## src/rtl/instruction_types.sv

```systemverilog
// instruction_types: opcode classes, sequencer states and datapath mux encodings shared by control and datapath.
package instruction_types;
  typedef enum logic [6:0] {
    R_TYPE    = 7'b0110011,
    I_TYPE    = 7'b0010011,
    LOAD_TYPE = 7'b0000011,
    S_TYPE    = 7'b0100011,
    B_TYPE    = 7'b1100011,
    JAL       = 7'b1101111,
    JALR      = 7'b1100111,
    LUI       = 7'b0110111,
    AUIPC     = 7'b0010111
  } opcode_t;
  typedef enum logic [2:0] {FETCH, DECODE, EXECUTE, MEM, WRITEBACK, FAULT} ctrl_state_t;
  localparam logic [1:0] PC_PLUS4 = 2'd0;
  localparam logic [1:0] PC_IMM   = 2'd1;
  localparam logic [1:0] PC_ALU   = 2'd2;
  localparam logic [1:0] WB_ALU   = 2'd0;
  localparam logic [1:0] WB_MEM   = 2'd1;
  localparam logic [1:0] WB_PC4   = 2'd2;
  function automatic logic is_legal(input logic [6:0] op);
    return op inside {R_TYPE, I_TYPE, LOAD_TYPE, S_TYPE, B_TYPE, JAL, JALR, LUI, AUIPC};
  endfunction
endpackage

```

## src/rtl/mem_wait_timer.sv

```systemverilog
// mem_wait_timer: saturating wait counter; timeout fires on the waiting cycle whose count reaches MEM_TIMEOUT.
module mem_wait_timer #(
  parameter int MEM_TIMEOUT = 255,
  parameter int TIMER_W = 8
) (
  input  logic clk,
  input  logic rst,
  input  logic clear,
  input  logic en,
  output logic timeout
);
  localparam logic [TIMER_W-1:0] LIMIT = TIMER_W'(MEM_TIMEOUT);
  logic [TIMER_W-1:0] count;
  always_ff @(posedge clk)
    if (rst || clear) count <= '0;
    else if (en && count != LIMIT) count <= count + 1'b1;
  assign timeout = en && (count >= LIMIT - 1'b1);
endmodule

```

## src/rtl/cpu_control_fsm.sv

```systemverilog
// cpu_control_fsm: multi-cycle RV32I sequencer driving datapath selects, enables and the memory port.
module cpu_control_fsm
  import instruction_types::*;
#(
  parameter int MEM_TIMEOUT = 255,
  parameter int TIMER_W = 8
) (
  input  logic       clk,
  input  logic       reset,
  input  logic [6:0] op_code,
  input  logic       branch_cond,
  input  logic       mem_ready,
  output logic       mem_req,
  output logic       mem_we,
  output logic       mem_addr_sel,
  output logic       ir_we,
  output logic       pc_we,
  output logic [1:0] pc_src,
  output logic       alu_in1_sel,
  output logic       alu_in2_sel,
  output logic       rf_we,
  output logic [1:0] wb_sel,
  output logic       fault,
  output logic       retired
);
  ctrl_state_t state, next;
  opcode_t cls;
  logic waiting, timeout;
  logic in_fetch, in_ex, in_mem, in_wb, br, st_done;
  assign waiting = (state == FETCH || state == MEM) && !mem_ready;
  mem_wait_timer #(.MEM_TIMEOUT(MEM_TIMEOUT), .TIMER_W(TIMER_W)) u_timer (
    .clk(clk),
    .rst(reset),
    .clear(next != state),
    .en(waiting),
    .timeout(timeout)
  );
  always_ff @(posedge clk)
    if (reset) begin
      state <= FETCH;
      cls <= R_TYPE;
    end else begin
      state <= next;
      if (state == DECODE) cls <= opcode_t'(op_code);
    end
  always_comb begin
    next = state;
    case (state)
      FETCH:     next = mem_ready ? DECODE : timeout ? FAULT : FETCH;
      DECODE:    next = is_legal(op_code) ? EXECUTE : FAULT;
      EXECUTE:   next = (cls == LOAD_TYPE || cls == S_TYPE) ? MEM : cls == B_TYPE ? FETCH : WRITEBACK;
      MEM:       next = mem_ready ? (cls == S_TYPE ? FETCH : WRITEBACK) : timeout ? FAULT : MEM;
      WRITEBACK: next = FETCH;
      default:   next = FAULT;
    endcase
  end
  // Strobes are masked while reset is held so an in-flight access never commits.
  assign in_fetch     = !reset && state == FETCH;
  assign in_ex        = !reset && state == EXECUTE;
  assign in_mem       = !reset && state == MEM;
  assign in_wb        = !reset && state == WRITEBACK;
  assign br           = in_ex && cls == B_TYPE;
  assign st_done      = in_mem && cls == S_TYPE && mem_ready;
  assign mem_req      = in_fetch || in_mem;
  assign mem_addr_sel = in_mem;
  assign mem_we       = in_mem && cls == S_TYPE;
  assign ir_we        = in_fetch && mem_ready;
  assign alu_in1_sel  = (in_ex || in_mem || in_wb) && (cls == JAL || cls == AUIPC);
  assign alu_in2_sel  = (in_ex || in_mem || in_wb) && !(cls == R_TYPE || cls == B_TYPE);
  assign retired      = br || st_done || in_wb;
  assign pc_we        = retired;
  assign rf_we        = in_wb;
  assign pc_src       = in_wb ? (cls == JAL ? PC_IMM : cls == JALR ? PC_ALU : PC_PLUS4)
                      : (br && branch_cond) ? PC_IMM : PC_PLUS4;
  assign wb_sel       = !in_wb ? WB_ALU : cls == LOAD_TYPE ? WB_MEM
                      : (cls == JAL || cls == JALR) ? WB_PC4 : WB_ALU;
  assign fault        = state == FAULT;
endmodule

```

## config.mk

```make
export PLATFORM = ihp-sg13g2
export DESIGN_NAME = cpu_control_fsm
export DESIGN_NICKNAME = d
export VERILOG_FILES = /design/src/rtl/instruction_types.sv /design/src/rtl/mem_wait_timer.sv /design/src/rtl/cpu_control_fsm.sv
export SDC_FILE = /design/constraint.sdc
export NUM_CORES = 1
export LEC_CHECK = 0
export ABC_CLOCK_PERIOD_IN_PS = 1400
export BUFFER_PORTS_ARGS = -buffer_cell sg13g2_buf_2
export CAP_MARGIN = 20
export CORE_ASPECT_RATIO = 1.5
export CORE_UTILIZATION = 32
export DETAILED_ROUTE_END_ITERATION = 6
export SYNTH_ARGS = -nofsm -noshare
export SYNTH_HDL_FRONTEND = slang
export SYNTH_SLANG_ARGS = --single-unit
```

## constraint.sdc

```tcl
create_clock -name clk -period 1.4 [get_ports clk]
set_input_delay 0.21 -clock clk [delete_from_list [all_inputs] [get_ports clk]]
set_output_delay 0.21 -clock clk [all_outputs]
set_load 0.005 [all_outputs]
```

### Word-level counts from Yosys, hierarchy flattened

Index checks and enable logic that the tools add are counted.

* magnitude comparators: 1
* mux-type cells: 16
* add/sub/neg operators: 1
* equality and inequality tests: 23
* reductions and logical operators: 30

Operators with widths (count)
* 7-bit equality test, second input constant: 6
* 7-bit by 6-bit equality test with 1-bit output, second input constant: 5
* 3-bit 2-to-1 mux: 8
* 7-bit by 5-bit equality test with 1-bit output, second input constant: 3
* 3-bit one-hot mux with 5 select lines: 1
* 7-bit by 2-bit equality test with 1-bit output, second input constant: 2
* 1-bit logical AND: 14
* 2-bit 2-to-1 mux: 6
* 1-bit logical OR: 11
* 9-bit nonzero test: 1
* 8-bit by 1-bit adder with 8-bit output, second input constant: 1
* 8-bit greater-or-equal comparator, second input constant: 1
* 8-bit inequality test, second input constant: 1
* 3-bit by 2-bit equality test with 1-bit output, second input constant: 2
* 3-bit equality test, second input constant: 2
* 3-bit by 1-bit equality test with 1-bit output, second input constant: 1
* 1-bit logical NOT: 3
* 3-bit logical NOT: 1
* 3-bit inequality test: 1
* 1-bit 2-to-1 mux: 1

* output and inout port bits: 14
* bits of input ports: 11
* flip-flop bits (word level): 18
* logic and storage cells: 74

### Depth between registers and ports, before layout

Gate-level depths: netlist (run 1).

* depth in word-level cells: 9
* gate-level depth with buffers: 8
* mapped depth without buffers: 6

### Modules after synthesis

A second synthesis (run 1) with hierarchy kept.

* cells, all modules: 163
* area total of the unflattened synthesis: 2291.4 sq um

By module, submodules not included
* cpu_control_fsm: cells an instance 115, area an instance 1498.5 sq um, sequential area each 489.9 sq um, times used 1
* mem_wait_timer: cells an instance 48, area an instance 792.9 sq um, sequential area each 391.9 sq um, times used 1

### Worst setup path before layout (run 1)

OpenSTA, ideal clock, no wires.

* path type: reg2reg
* start point: register cls[2]
* end point: register u_timer.count[1]
* slack: 0.217 ns
* period minus slack after synthesis: 1.183 ns
* cell stages (with the launch flop): 8
* library setup time: 0.135 ns
* buffers on the path: 1
* data arrival time: 1.047 ns
* data required time: 1.265 ns
* path through: dfrbpq_1 > nand3b_1 > nor4_2 > or2_1 > a221oi_1 > or4_1 > buf_4 > nor4_2

* cells in the longest elaborated chain, start to end: 6
* elaborated cells between the ends (all ways): 11
* classes of those cells: 4 x eq/ne; 5 x mux; 2 x reduce/logical

Ends and longest elaborated chain
* start: declaration: RTL line cpu_control_fsm.sv:27 `opcode_t cls;`
* start signal: assignment: RTL line cpu_control_fsm.sv:44 `if (state == DECODE) cls <= opcode_t'(op_code);`
* 7-bit by 6-bit equality test with 1-bit output (tied with other cells): RTL line cpu_control_fsm.sv:51, cpu_control_fsm.sv:52
* 3-bit 2-to-1 mux (tied with other cells): RTL line cpu_control_fsm.sv:52 `MEM: next = mem_ready ? (cls == S_TYPE ? FETCH : WRITEBACK) : timeout ? FAULT : MEM;`
* 3-bit 2-to-1 mux, on equally long branches: RTL line cpu_control_fsm.sv:52, cpu_control_fsm.sv:51
* 3-bit one-hot mux with 5 select lines (*): RTL line cpu_control_fsm.sv:48 `case (state)`
* 3-bit inequality test (*): RTL line cpu_control_fsm.sv:34 `.clear(next != state),`
* 1-bit logical OR (*): RTL line mem_wait_timer.sv:15 `if (rst || clear) count <= '0;`
* end signal: assignment: RTL line mem_wait_timer.sv:16 `else if (en && count != LIMIT) count <= count + 1'b1;`
* end: declaration: RTL line mem_wait_timer.sv:13 `logic [TIMER_W-1:0] count;`

Mark *: on every way between the ends. The rest lies on a longest branch, timed or not.
A chain may end at the register's enable or synchronous reset.

### Worst setup path after layout (run 1)

* start point: register cls[1]
* end point: register u_timer.count[6]

Same word-level chain as after synthesis.

==> results of run 1 <==
==> cell type report <==
cell class	count	area (µm²)	share of cell area
clock buffer	5	72.6	0.0247
multi-input combinational	132	1370	0.466
clock inverter	2	10.9	0.00371
timing repair buffer	48	408	0.139
tie	18	131	0.0445
inverter	10	56.2	0.0191
sequential	18	891	0.303
==> worst max-delay path by stage <==
stage,from,end,cells after the start
after global routing,cls[1]$_SDFFE_PP1P_,u_timer.count[6]$_SDFFE_PP0P_,8
after detailed placement,op_code[3],u_timer.count[6]$_SDFFE_PP0P_,7
final,cls[1]$_SDFFE_PP1P_,u_timer.count[6]$_SDFFE_PP0P_,8
after global placement,cls[0]$_SDFFE_PP1P_,u_timer.count[2]$_SDFFE_PP0P_,7
after CTS,cls[0]$_SDFFE_PP1P_,u_timer.count[6]$_SDFFE_PP0P_,8
after floorplan,cls[2]$_SDFFE_PP0P_,u_timer.count[1]$_SDFFE_PP0P_,7
==> synth_stat cells (3+ instances only) <==
| cell | instances | area [µm²] |
|---|---|---|
| sg13g2_dfrbpq_1 | 18 | 882 |
| sg13g2_a21oi_1 | 16 | 145 |
| sg13g2_nand2_1 | 15 | 109 |
| sg13g2_nor2_1 | 13 | 94.3 |
| sg13g2_nor3_1 | 12 | 109 |
| sg13g2_inv_1 | 10 | 54.4 |
| sg13g2_o21ai_1 | 10 | 90.7 |
| sg13g2_or2_1 | 9 | 81.6 |
| sg13g2_nand3_1 | 6 | 54.4 |
| sg13g2_nor4_2 | 6 | 131 |
| sg13g2_nand2b_1 | 5 | 45.4 |
| sg13g2_nor2b_1 | 5 | 45.4 |
| sg13g2_and2_1 | 4 | 36.3 |
| sg13g2_a22oi_1 | 3 | 32.5 |
| sg13g2_buf_1 | 3 | 21.8 |
| sg13g2_buf_2 | 3 | 27.2 |
| sg13g2_nand3b_1 | 3 | 38.1 |
| sg13g2_nor4_1 | 3 | 32.7 |
| sg13g2_or4_1 | 3 | 43.5 |
==> state kept, by name, summed over array words and instances, names as in the netlist <==
signal / count
u_timer.count: 8
cls: 7
state: 3
==> worst max-delay path: stages (launching register included) <==
cell and delay, ps:
sg13g2_dfrbpq_2 200, sg13g2_nand3b_1 120, sg13g2_buf_1 100, sg13g2_nor4_2 170, sg13g2_nand2b_1 120, sg13g2_a22oi_1 70, sg13g2_or4_1 220, sg13g2_buf_8 100
sg13g2_nor4_2 130
==> timing repair <==
action | CTS | global route
setup buffers | 1 | 7
setup endpoints to repair | 3 | 13
cloned | 0 | 0
pin swaps | 2 | 9
gates resized for setup | 2 | 8
==> power by group through the flow <==
stage          clock network, µW  logic [µW]  registers, µW
3_5_place_dp                   0         179            733
4_1_cts                      262         182            726
5_1_grt                      285         218            730
3_3_place_gp                   0         179            734
2_1_floorplan                  0         127            729
6_report                     253         194            729
==> per-stage QoR <==
stage	utilization	cells	instance area (µm²)	power (µW)
final	0.411	233	2940	1180
after global routing	0.411	233	2940	1230
after CTS	0.400	226	2860	1170
after detailed placement	0.386	218	2760	912
after global placement	0.386	218	2760	913
after floorplan	-	187	2520	856
==> per-layer routing <==
layer   GRT usage  routed length [µm]
Metal2      0.136                2850
Metal3     0.0666                1930
Metal4          0                  59
Metal5          0                   0
==> logic make-up (layout without fill, tap and decap cells) <==
group | after synthesis | after routing | synth area share
compound gates | 32 | 32 | 0.130
buf+inv | 19 | 65 | 0.0652
xor+xnor | 3 | 3 | 0.0182
simple gates | 95 | 95 | 0.401
flops | 18 | 18 | 0.368
mux | 2 | 2 | 0.0152
other cells | 1 | 18 | 0.00303
==> run summary, run 1 <==
Finish
• **proportion of layout cells with a drive suffix above 1** 0.206
• **Nets** 244
• **most common library cell in the layout ignoring fill and taps** sg13g2_buf_2
• **ant diodes** 0
• **filler instances** 481
• **most frequent cells in the layout** sg13g2_buf_2, sg13g2_buf_1, sg13g2_tiehi
• **Area Growth Syn to Fin** 22.7%

Yosys
• **number of storage elements in the synthesis netlist** 18
• **Post-Syn Area** 0.00240 mm²
• **sequential fraction of the synthesis area** 0.368
• **Syn. warnings** 1
• **Mapped Avg Cell Area** 14.1 µm²
• **Mapped Cells** 170
• **count of different cell masters after synthesis** 34
• **dominant synthesized flop cell** sg13g2_dfrbpq_1

Min path
• **sink of the worst hold path** cls[2]$_SDFFE_PP0P_
• **worst min-delay path category** input port to flip-flop
• **worst hold path startpoint** op_code[2]
• **worst hold stages** 3

STA
• **final period demand of the worst path** 1370 ps
• **tightest hold margin** 209 ps
• **number of max-fanout violations in the final report** 0
• **relative max-transition margin** 0.901
• **fin worst setup slack** 30.8 ps
• **final clock period utilization by the worst path** 0.978
• **unrepaired setup endpoints after global routing** yes
• **maximum clock frequency** 730 MHz
• **worst slew pin tran** 249 ps
• **setup_tns** 0 ps
• **maximum clock skew at final layout** 2.60 ps
• **number of hold violations in the final report** 0
• **total count of max-transition violations in the final report** 0
• **setup violators final** 0

Power
• **PwrDens** 400 mW/mm²
• **static leakage** 0.269 µW
• **Power Internal** 933 µW
• **worst-case vdd ir drop** 0.00318 V
• **part of the power in combinational logic** 0.165
• **power dissipated by switching net loads** 242 µW
• **fraction of power consumed by sequential logic** 0.620
• **proportion of total power due to net switching** 0.206
• **part of the power in the clock network** 0.215

GRT
• **overall global routing resource usage** 0.0485
• **global-route congestion overflow total** 0
• **vias in the first global route** 1301
• **antenna violations before repair** 0
• **global-route wire length before repair** 7850 µm
• **pin count of the biggest net entering global routing** 9

Floorplanning
• **full die area** 0.0149 mm²
• **core region area** 0.00715 mm²
• **floorplan die width** 106 µm
• **Core Rows** 27
• **total number of tap cells** 0
• **number of top-level design ports** 25
• **initial standard-cell utilization of the core** 0.335
• **vertical die dimension** 141 µm

Detailed routing
• **initial drt markers** 122
• **Pre-antenna DRT Iters** 4
• **number of remaining DRC errors** 0
• **Total Wirelength** 4850 µm
• **total via count after detailed routing** 1308
• **number of nets with antenna violations after detailed routing** 0
• **detail-routed net length per standard cell** 20.8 µm
• **Avg Vias per Cell** 5.61

Worst setup path
• **largest fanout on the critical path** 8
• **Reg2Reg Setup Slack** 30 ps
• **Worst Setup End Kind** flip-flop
• **kind of launch point of the worst setup path** flip-flop
• **R2R depth** 8
• **required time of the critical path** 1440 ps
• **CP arrival** 1410 ps
• **critical register-to-register path startpoint** cls[1]$_SDFFE_PP1P_
• **capture point of the worst reg-to-reg path** u_timer.count[6]$_SDFFE_PP0P_
• **type of the worst setup path** flip-flop to flip-flop

Clocking
• **CTS Root Buffer Type** sg13g2_buf_4
• **Num CTS Buffers** 5
• **count of clock tree sinks** 18
• **source-to-sink clock delay at the later pin of the worst-skew pair** 190 ps
• **CTS tree** built
• **number of buffers inserted for hold repair after clock tree synthesis** 0
• **Clock transition at path regs** 40 ps
• **CTS HTree Levels** 2
• **maximum clock path buffer count** 2

Placement
• **Routability Congestion** 0.459
• **DP Worst Slack** 9.80 ps
• **Detailed Place HPWL** 3920 µm
• **count of buffers from port buffering** 24

Run
• **# Max-Cap Violations** 0

Status
• **status** finished, final reports clean

Power figures use the tool's default switching activity.
==> inputs of run 2 (changes only) <==
Settings changed: ABC_CLOCK_PERIOD_IN_PS 1400 to 1100.
Clock period 1.4 ns to 1.1 ns, I/O delays scaled along.
==> run summary, run 2 (same netlist as run 1, synthesis figures left out) <==
Power
• **static leakage** 0.230 µW, was 0.269 µW
• **PwrDens** 437 mW/mm², was 400 mW/mm²
• **worst-case vdd ir drop** 0.00669 V, was 0.00318 V

Finish
• **most frequent cells in the layout** sg13g2_buf_1, sg13g2_buf_2, sg13g2_tiehi, was sg13g2_buf_2, sg13g2_buf_1, sg13g2_tiehi
• **Nets** 315, was 244
• **flip-flop count of the largest register, all copies and words added** 8, unchanged
• **ant diodes** 0, unchanged
• **final std cells w/o fill** 305, was 233
• **proportion of layout cells with a drive suffix above 1** 0.295, was 0.206
• **Area Growth Syn to Fin** 56.0%, was 22.7%
• **Non-Filler Cell Area, Final** 0.00374 mm², was 0.00294 mm²
• **top flop regs** u_timer.count: 8 flops, cls: 7 flops, state: 3 flops, unchanged
• **filler instances** 444, was 481
• **register with the most flip-flops** u_timer.count, unchanged
• **most common library cell in the layout ignoring fill and taps** sg13g2_buf_1, was sg13g2_buf_2

GRT
• **global-route congestion overflow total** 0, unchanged
• **global-route wire length before repair** 9050 µm, was 7850 µm
• **vias in the first global route** 1489, was 1301
• **overall global routing resource usage** 0.0558, was 0.0485
• **pin count of the biggest net entering global routing** 9, unchanged
• **antenna violations before repair** 0, unchanged

Floorplanning
• **vertical die dimension** 141 µm, unchanged
• **total number of tap cells** 0, unchanged
• **initial standard-cell utilization of the core** 0.335, unchanged
• **Core Rows** 27, unchanged
• **floorplan die width** 106 µm, unchanged
• **full die area** 0.0149 mm², unchanged
• **core region area** 0.00715 mm², unchanged
• **number of top-level design ports** 25, unchanged

Status
• **status** complete, but fails checks, was finished, final reports clean
• **violated checks** negative setup slack

Clocking
• **CTS tree** built, unchanged
• **maximum clock path buffer count** 2, unchanged
• **Num CTS Buffers** 5, unchanged
• **CTS Root Buffer Type** sg13g2_buf_4, unchanged
• **source-to-sink clock delay at the later pin of the worst-skew pair** 190 ps, about the same
• **count of clock tree sinks** 18, unchanged
• **CTS HTree Levels** 2, unchanged
• **Clock transition at path regs** 40 ps, about the same
• **number of buffers inserted for hold repair after clock tree synthesis** 0, unchanged

STA
• **fin worst setup slack** -224 ps, was 30.8 ps
• **setup_tns** -3040 ps, was 0 ps
• **number of hold violations in the final report** 0, unchanged
• **maximum clock frequency** 755 MHz
• **tightest hold margin** 222 ps, was 209 ps
• **final clock period utilization by the worst path** 1.20
• **final period demand of the worst path** 1320 ps
• **unrepaired setup endpoints after global routing** yes, unchanged
• **setup violators final** 18, was 0
• **relative max-transition margin** 0.923, was 0.901
• **number of max-fanout violations in the final report** 0, unchanged
• **worst slew pin tran** 194 ps, was 249 ps
• **total count of max-transition violations in the final report** 0, unchanged
• **maximum clock skew at final layout** 6.33 ps, was 2.60 ps

Worst setup path
• **slowest stage cell on the critical path** sg13g2_or4_1, unchanged
• **Largest stage delay, worst path** 210 ps, was 220 ps
• **type of the worst setup path** flip-flop to output pin, was flip-flop to flip-flop
• **required time of the critical path** 940 ps, was 1440 ps
• **largest fanout on the critical path** 2, was 8
• **Largest delay share family, worst path** simple AND/OR/NAND/NOR gates, unchanged
• **CP arrival** 1160 ps, was 1410 ps
• **CP Buf/Inv Count** 2, unchanged
• **most used cell along the critical path** sg13g2_buf_2, was sg13g2_nor4_2
• **R2R depth** 8, unchanged
• **cell-by-cell listing of the critical path** or2_1, buf_2, or4_1, nor3_2, and2_1, or3_1, buf_2, was nand3b_1, buf_1, nor4_2, nand2b_1, a22oi_1, or4_1, buf_8, nor4_2
• **Worst Setup End Kind** output pin, was flip-flop
• **kind of launch point of the worst setup path** flip-flop, unchanged
• **Crit. path cell count** 7, was 8

Detailed routing
• **initial drt markers** 88, was 122
• **number of remaining DRC errors** 0, unchanged
• **total Metal4 wirelength after detailed routing** 227 µm, was 59 µm
• **Metal3 WL** 2170 µm, was 1930 µm
• **total via count after detailed routing** 1572, was 1308
• **Total Wirelength** 5940 µm, was 4850 µm
• **number of nets with antenna violations after detailed routing** 0, unchanged
• **Metal2 layer wirelength in the final routing** 3540 µm, was 2850 µm
• **Avg Vias per Cell** 5.15, was 5.61
• **Pre-antenna DRT Iters** 4, unchanged
• **detail-routed net length per standard cell** 19.5 µm, was 20.8 µm

Placement
• **placed cell count** 275, was 218
• **placed instance area** 0.00320 mm², was 0.00276 mm²
• **DP Worst Slack** -184 ps, was 9.80 ps
• **Routability Congestion** 0.470, was 0.459
• **count of buffers from port buffering** 24, unchanged
• **Detailed Place HPWL** 4460 µm, was 3920 µm

Min path
• **worst min-delay path category** input port to flip-flop, unchanged
• **worst hold stages** 4, was 3

Run
• **# Max-Cap Violations** 0, unchanged

-- run 2: cell types whose count changed in the layout (fill, tap and decap cells not counted), moves of 7 or more --
cell / before / now
sg13g2_nor3_2: 3 / 12
sg13g2_buf_1: 23 / 74
sg13g2_buf_8: 1 / 8
sg13g2_nor3_1: 10 / 1
sg13g2_buf_2: 24 / 37
-- run 2: path summary, 6_finish.rpt --
check / start / to / slack [ps]
worst max-delay path: cls[6]$_SDFFE_PP0P_ / retired / -220
worst min-delay path: op_code[2] / cls[2]$_SDFFE_PP0P_ / 220
worst max register to register: cls[2]$_SDFFE_PP0P_ / u_timer.count[6]$_SDFFE_PP0P_ / -210
worst min register to register: u_timer.count[0]$_SDFFE_PP0P_ / u_timer.count[1]$_SDFFE_PP0P_ / 390
-- run 2: metal layers --
layer / global-route usage / share of wire / up-vias
Metal5: 0 / 0 / -
Metal4: 0 / 0.038 / 0
Metal1: - / - / 863
Metal3: 0.0733 / 0.37 / 36
Metal2: 0.160 / 0.60 / 673
-- run 2: metrics by stage --
step | utilization | power (µW)
CTS | 0.498 | 1590
finish | 0.522 | 1630
global placement | 0.448 | 1210
detailed placement | 0.448 | 1210
floorplan | - | 1100
global route | 0.522 | 1690
-- run 2: final cells by class --
| class | count | area (µm²) | area share |
|---|---|---|---|
| multi-input combinational | 132 | 1480 | 0.397 |
| timing repair buffer | 119 | 1070 | 0.286 |
| sequential | 18 | 893 | 0.239 |
| tie | 18 | 131 | 0.0350 |
| clock buffer | 6 | 79.8 | 0.0214 |
| inverter | 10 | 70.8 | 0.0189 |
| clock inverter | 2 | 10.9 | 0.00291 |
-- run 2: timing repair --
| item | 4_1_cts | 5_1_grt |
|---|---|---|
| gates cloned | 0 | 0 |
| gates resized for setup | 25 | 26 |
| setup buffers | 17 | 7 |
| endpoints found under the setup margin | 20 | 25 |
| pin swaps | 9 | 9 |
-- run 2: tightest hold or removal path, cell delays in order --
cell	delay, ps
sg13g2_buf_2	60
sg13g2_buf_1	60
sg13g2_nand2_1	30
sg13g2_a21oi_1	50
-- run 2: power by group --
part           switching, µW  internal [µW]
sequential              13.5            907
clock                    156            183
combinational            188            184
total                    358           1270
==> inputs of run 3 (changes only) <==
Settings changed: CORE_ASPECT_RATIO 1.5 to not set, CORE_UTILIZATION 32 to 51, PLACE_DENSITY set to 0.76.
==> run summary, run 3 (same netlist as run 1, synthesis figures left out) <==
Clocking
• **Num CTS Buffers** 5, unchanged
• **CTS Root Buffer Type** sg13g2_buf_2, was sg13g2_buf_4
• **count of clock tree sinks** 18, unchanged
• **number of buffers inserted for hold repair after clock tree synthesis** 0, unchanged
• **maximum clock path buffer count** 2, unchanged
• **CTS tree** built, unchanged
• **source-to-sink clock delay at the later pin of the worst-skew pair** 210 ps, was 190 ps
• **Clock transition at path regs** 80 ps, was 40 ps
• **CTS HTree Levels** 2, unchanged

STA
• **final period demand of the worst path** 1380 ps, was 1320 ps
• **unrepaired setup endpoints after global routing** yes, unchanged
• **tightest hold margin** 131 ps, was 222 ps
• **setup_tns** -4180 ps, was -3040 ps
• **setup violators final** 20, was 18
• **maximum clock skew at final layout** 22.7 ps, was 6.33 ps
• **fin worst setup slack** -282 ps, was -224 ps
• **maximum clock frequency** 723 MHz, was 755 MHz
• **relative max-transition margin** 0.920, was 0.923
• **number of hold violations in the final report** 0, unchanged
• **final clock period utilization by the worst path** 1.26, was 1.20
• **number of max-fanout violations in the final report** 0, unchanged
• **total count of max-transition violations in the final report** 0, unchanged
• **worst slew pin tran** 202 ps, was 194 ps

Finish
• **Area Growth Syn to Fin** 58.5%, was 56.0%
• **most frequent cells in the layout** sg13g2_buf_1, sg13g2_buf_2, sg13g2_tiehi, unchanged
• **top flop regs** u_timer.count: 8 flops, cls: 7 flops, state: 3 flops, unchanged
• **final std cells w/o fill** 309, was 305
• **proportion of layout cells with a drive suffix above 1** 0.337, was 0.295
• **flip-flop count of the largest register, all copies and words added** 8, unchanged
• **register with the most flip-flops** u_timer.count, unchanged
• **utilization of the core after routing** 0.867, was 0.522
• **Nets** 320, was 315
• **ant diodes** 0, unchanged
• **most common library cell in the layout ignoring fill and taps** sg13g2_buf_1, unchanged
• **filler instances** 132, was 444

Floorplanning
• **full die area** 0.0107 mm², was 0.0149 mm²
• **vertical die dimension** 104 µm, was 141 µm
• **floorplan die width** 104 µm, was 106 µm
• **number of top-level design ports** 25, unchanged
• **total number of tap cells** 0, unchanged
• **Core Rows** 17, was 27
• **initial standard-cell utilization of the core** 0.547, was 0.335
• **core region area** 0.00438 mm², was 0.00715 mm²

Power
• **PwrDens** 424 mW/mm², was 437 mW/mm²
• **Power Internal** 1200 µW, was 1270 µW
• **static leakage** 0.0723 µW, was 0.230 µW
• **part of the power in the clock network** 0.169, was 0.208
• **part of the power in combinational logic** 0.262, was 0.228
• **fraction of power consumed by sequential logic** 0.569, was 0.564
• **worst-case vdd ir drop** 0.00741 V, was 0.00669 V
• **proportion of total power due to net switching** 0.255, was 0.219
• **power dissipated by switching net loads** 411 µW, was 358 µW

Run
• **# Max-Cap Violations** 0, unchanged

Worst setup path
• **kind of launch point of the worst setup path** flip-flop, unchanged
• **required time of the critical path** 940 ps, about the same
• **Worst Setup End Kind** output pin, unchanged
• **largest fanout on the critical path** 2, unchanged
• **slowest stage cell on the critical path** sg13g2_dfrbpq_2, was sg13g2_or4_1
• **most used cell along the critical path** sg13g2_buf_2, unchanged
• **cell-by-cell listing of the critical path** or2_1, buf_2, or4_1, buf_2, nor3_2, and2_1, or3_1, buf_2, was or2_1, buf_2, or4_1, nor3_2, and2_1, or3_1, buf_2
• **Largest stage delay, worst path** 200 ps, was 210 ps
• **CP arrival** 1220 ps, was 1160 ps
• **type of the worst setup path** flip-flop to output pin, unchanged

Status
• **status** complete, but fails checks, unchanged
• **violated checks** negative setup slack, unchanged

Detailed routing
• **total Metal4 wirelength after detailed routing** 1140 µm, was 227 µm
• **Metal2 layer wirelength in the final routing** 3780 µm, was 3540 µm
• **total via count after detailed routing** 1893, was 1572
• **Avg Vias per Cell** 6.13, was 5.15
• **Pre-antenna DRT Iters** 4, unchanged
• **Metal3 WL** 2930 µm, was 2170 µm
• **detail-routed net length per standard cell** 25.4 µm, was 19.5 µm
• **initial drt markers** 278, was 88
• **number of remaining DRC errors** 0, unchanged
• **number of nets with antenna violations after detailed routing** 0, unchanged
• **Total Wirelength** 7860 µm, was 5940 µm

GRT
• **overall global routing resource usage** 0.0966, was 0.0558
• **global-route wire length before repair** 11300 µm, was 9050 µm
• **vias in the first global route** 1762, was 1489
• **antenna violations before repair** 0, unchanged
• **global-route congestion overflow total** 0, unchanged
• **pin count of the biggest net entering global routing** 9, unchanged

Min path
• **worst min-delay path category** input port to flip-flop, unchanged

Placement
• **count of buffers from port buffering** 24, unchanged
• **Detailed Place HPWL** 4420 µm, was 4460 µm
• **Routability Congestion** 0.524, was 0.470
• **placed cell count** 275, unchanged

## run 3: area by class of cell
class                           instances  area [µm²]  share of cell area
Multi-Input combinational cell        132        1500               0.394
Timing Repair Buffer                  124        1140               0.301
Sequential cell                        18         896               0.236
Tie cell                               18         131              0.0344
Inverter                               10        74.4              0.0196
Clock buffer                            5        45.4              0.0120
Clock inverter                          2        10.9             0.00287
## run 3: what timing repair did
action / CTS / global route
gates resized for setup: 38 / 27
endpoints found under the setup margin: 20 / 27
pin swaps: 12 / 11
setup buffers: 22 / 10
## run 3: layer usage
metal | GRT usage | share of wire
Metal2 | 0.268 | 0.48
Metal3 | 0.125 | 0.37
Metal4 | 0.0141 | 0.14
Metal5 | 0 | 0.0013
## run 3: power by group through the flow
stage	Combinational, µW	Clock (µW)	Sequential, µW
finish	421	272	917
global route	451	296	918
CTS	351	254	916
detailed placement	280	0	928
global placement	272	0	926
floorplan	167	0	929
## run 3: stage by stage
step	power [µW]	setup slack (ps)	area (µm²)
after global placement	1200	-156	3220
final	1610	-282	3800
after floorplan	1100	-62.1	2530
after detailed placement	1210	-163	3220
after CTS	1520	-248	3630
after global routing	1660	-361	3800
## run 3: path summary, 6_finish.rpt
kind | slack (ps) | endpoint | startpoint | cells after the start
hold reg to reg | 430 | cls[6]$_SDFFE_PP0P_ | cls[6]$_SDFFE_PP0P_ | 3
setup / recovery | -280 | pc_we | cls[6]$_SDFFE_PP0P_ | 8
setup reg to reg | -260 | u_timer.count[1]$_SDFFE_PP0P_ | cls[6]$_SDFFE_PP0P_ | 9
hold / removal | 130 | state[1]$_SDFF_PP0_ | reset | 2
## run 3: critical path: cells and delay by family, from the launching register on
kind | cells | cell delay [ps]
buffers and inverters | 3 | 250
flip-flops | 1 | 200
AND/OR/NAND/NOR | 5 | 560
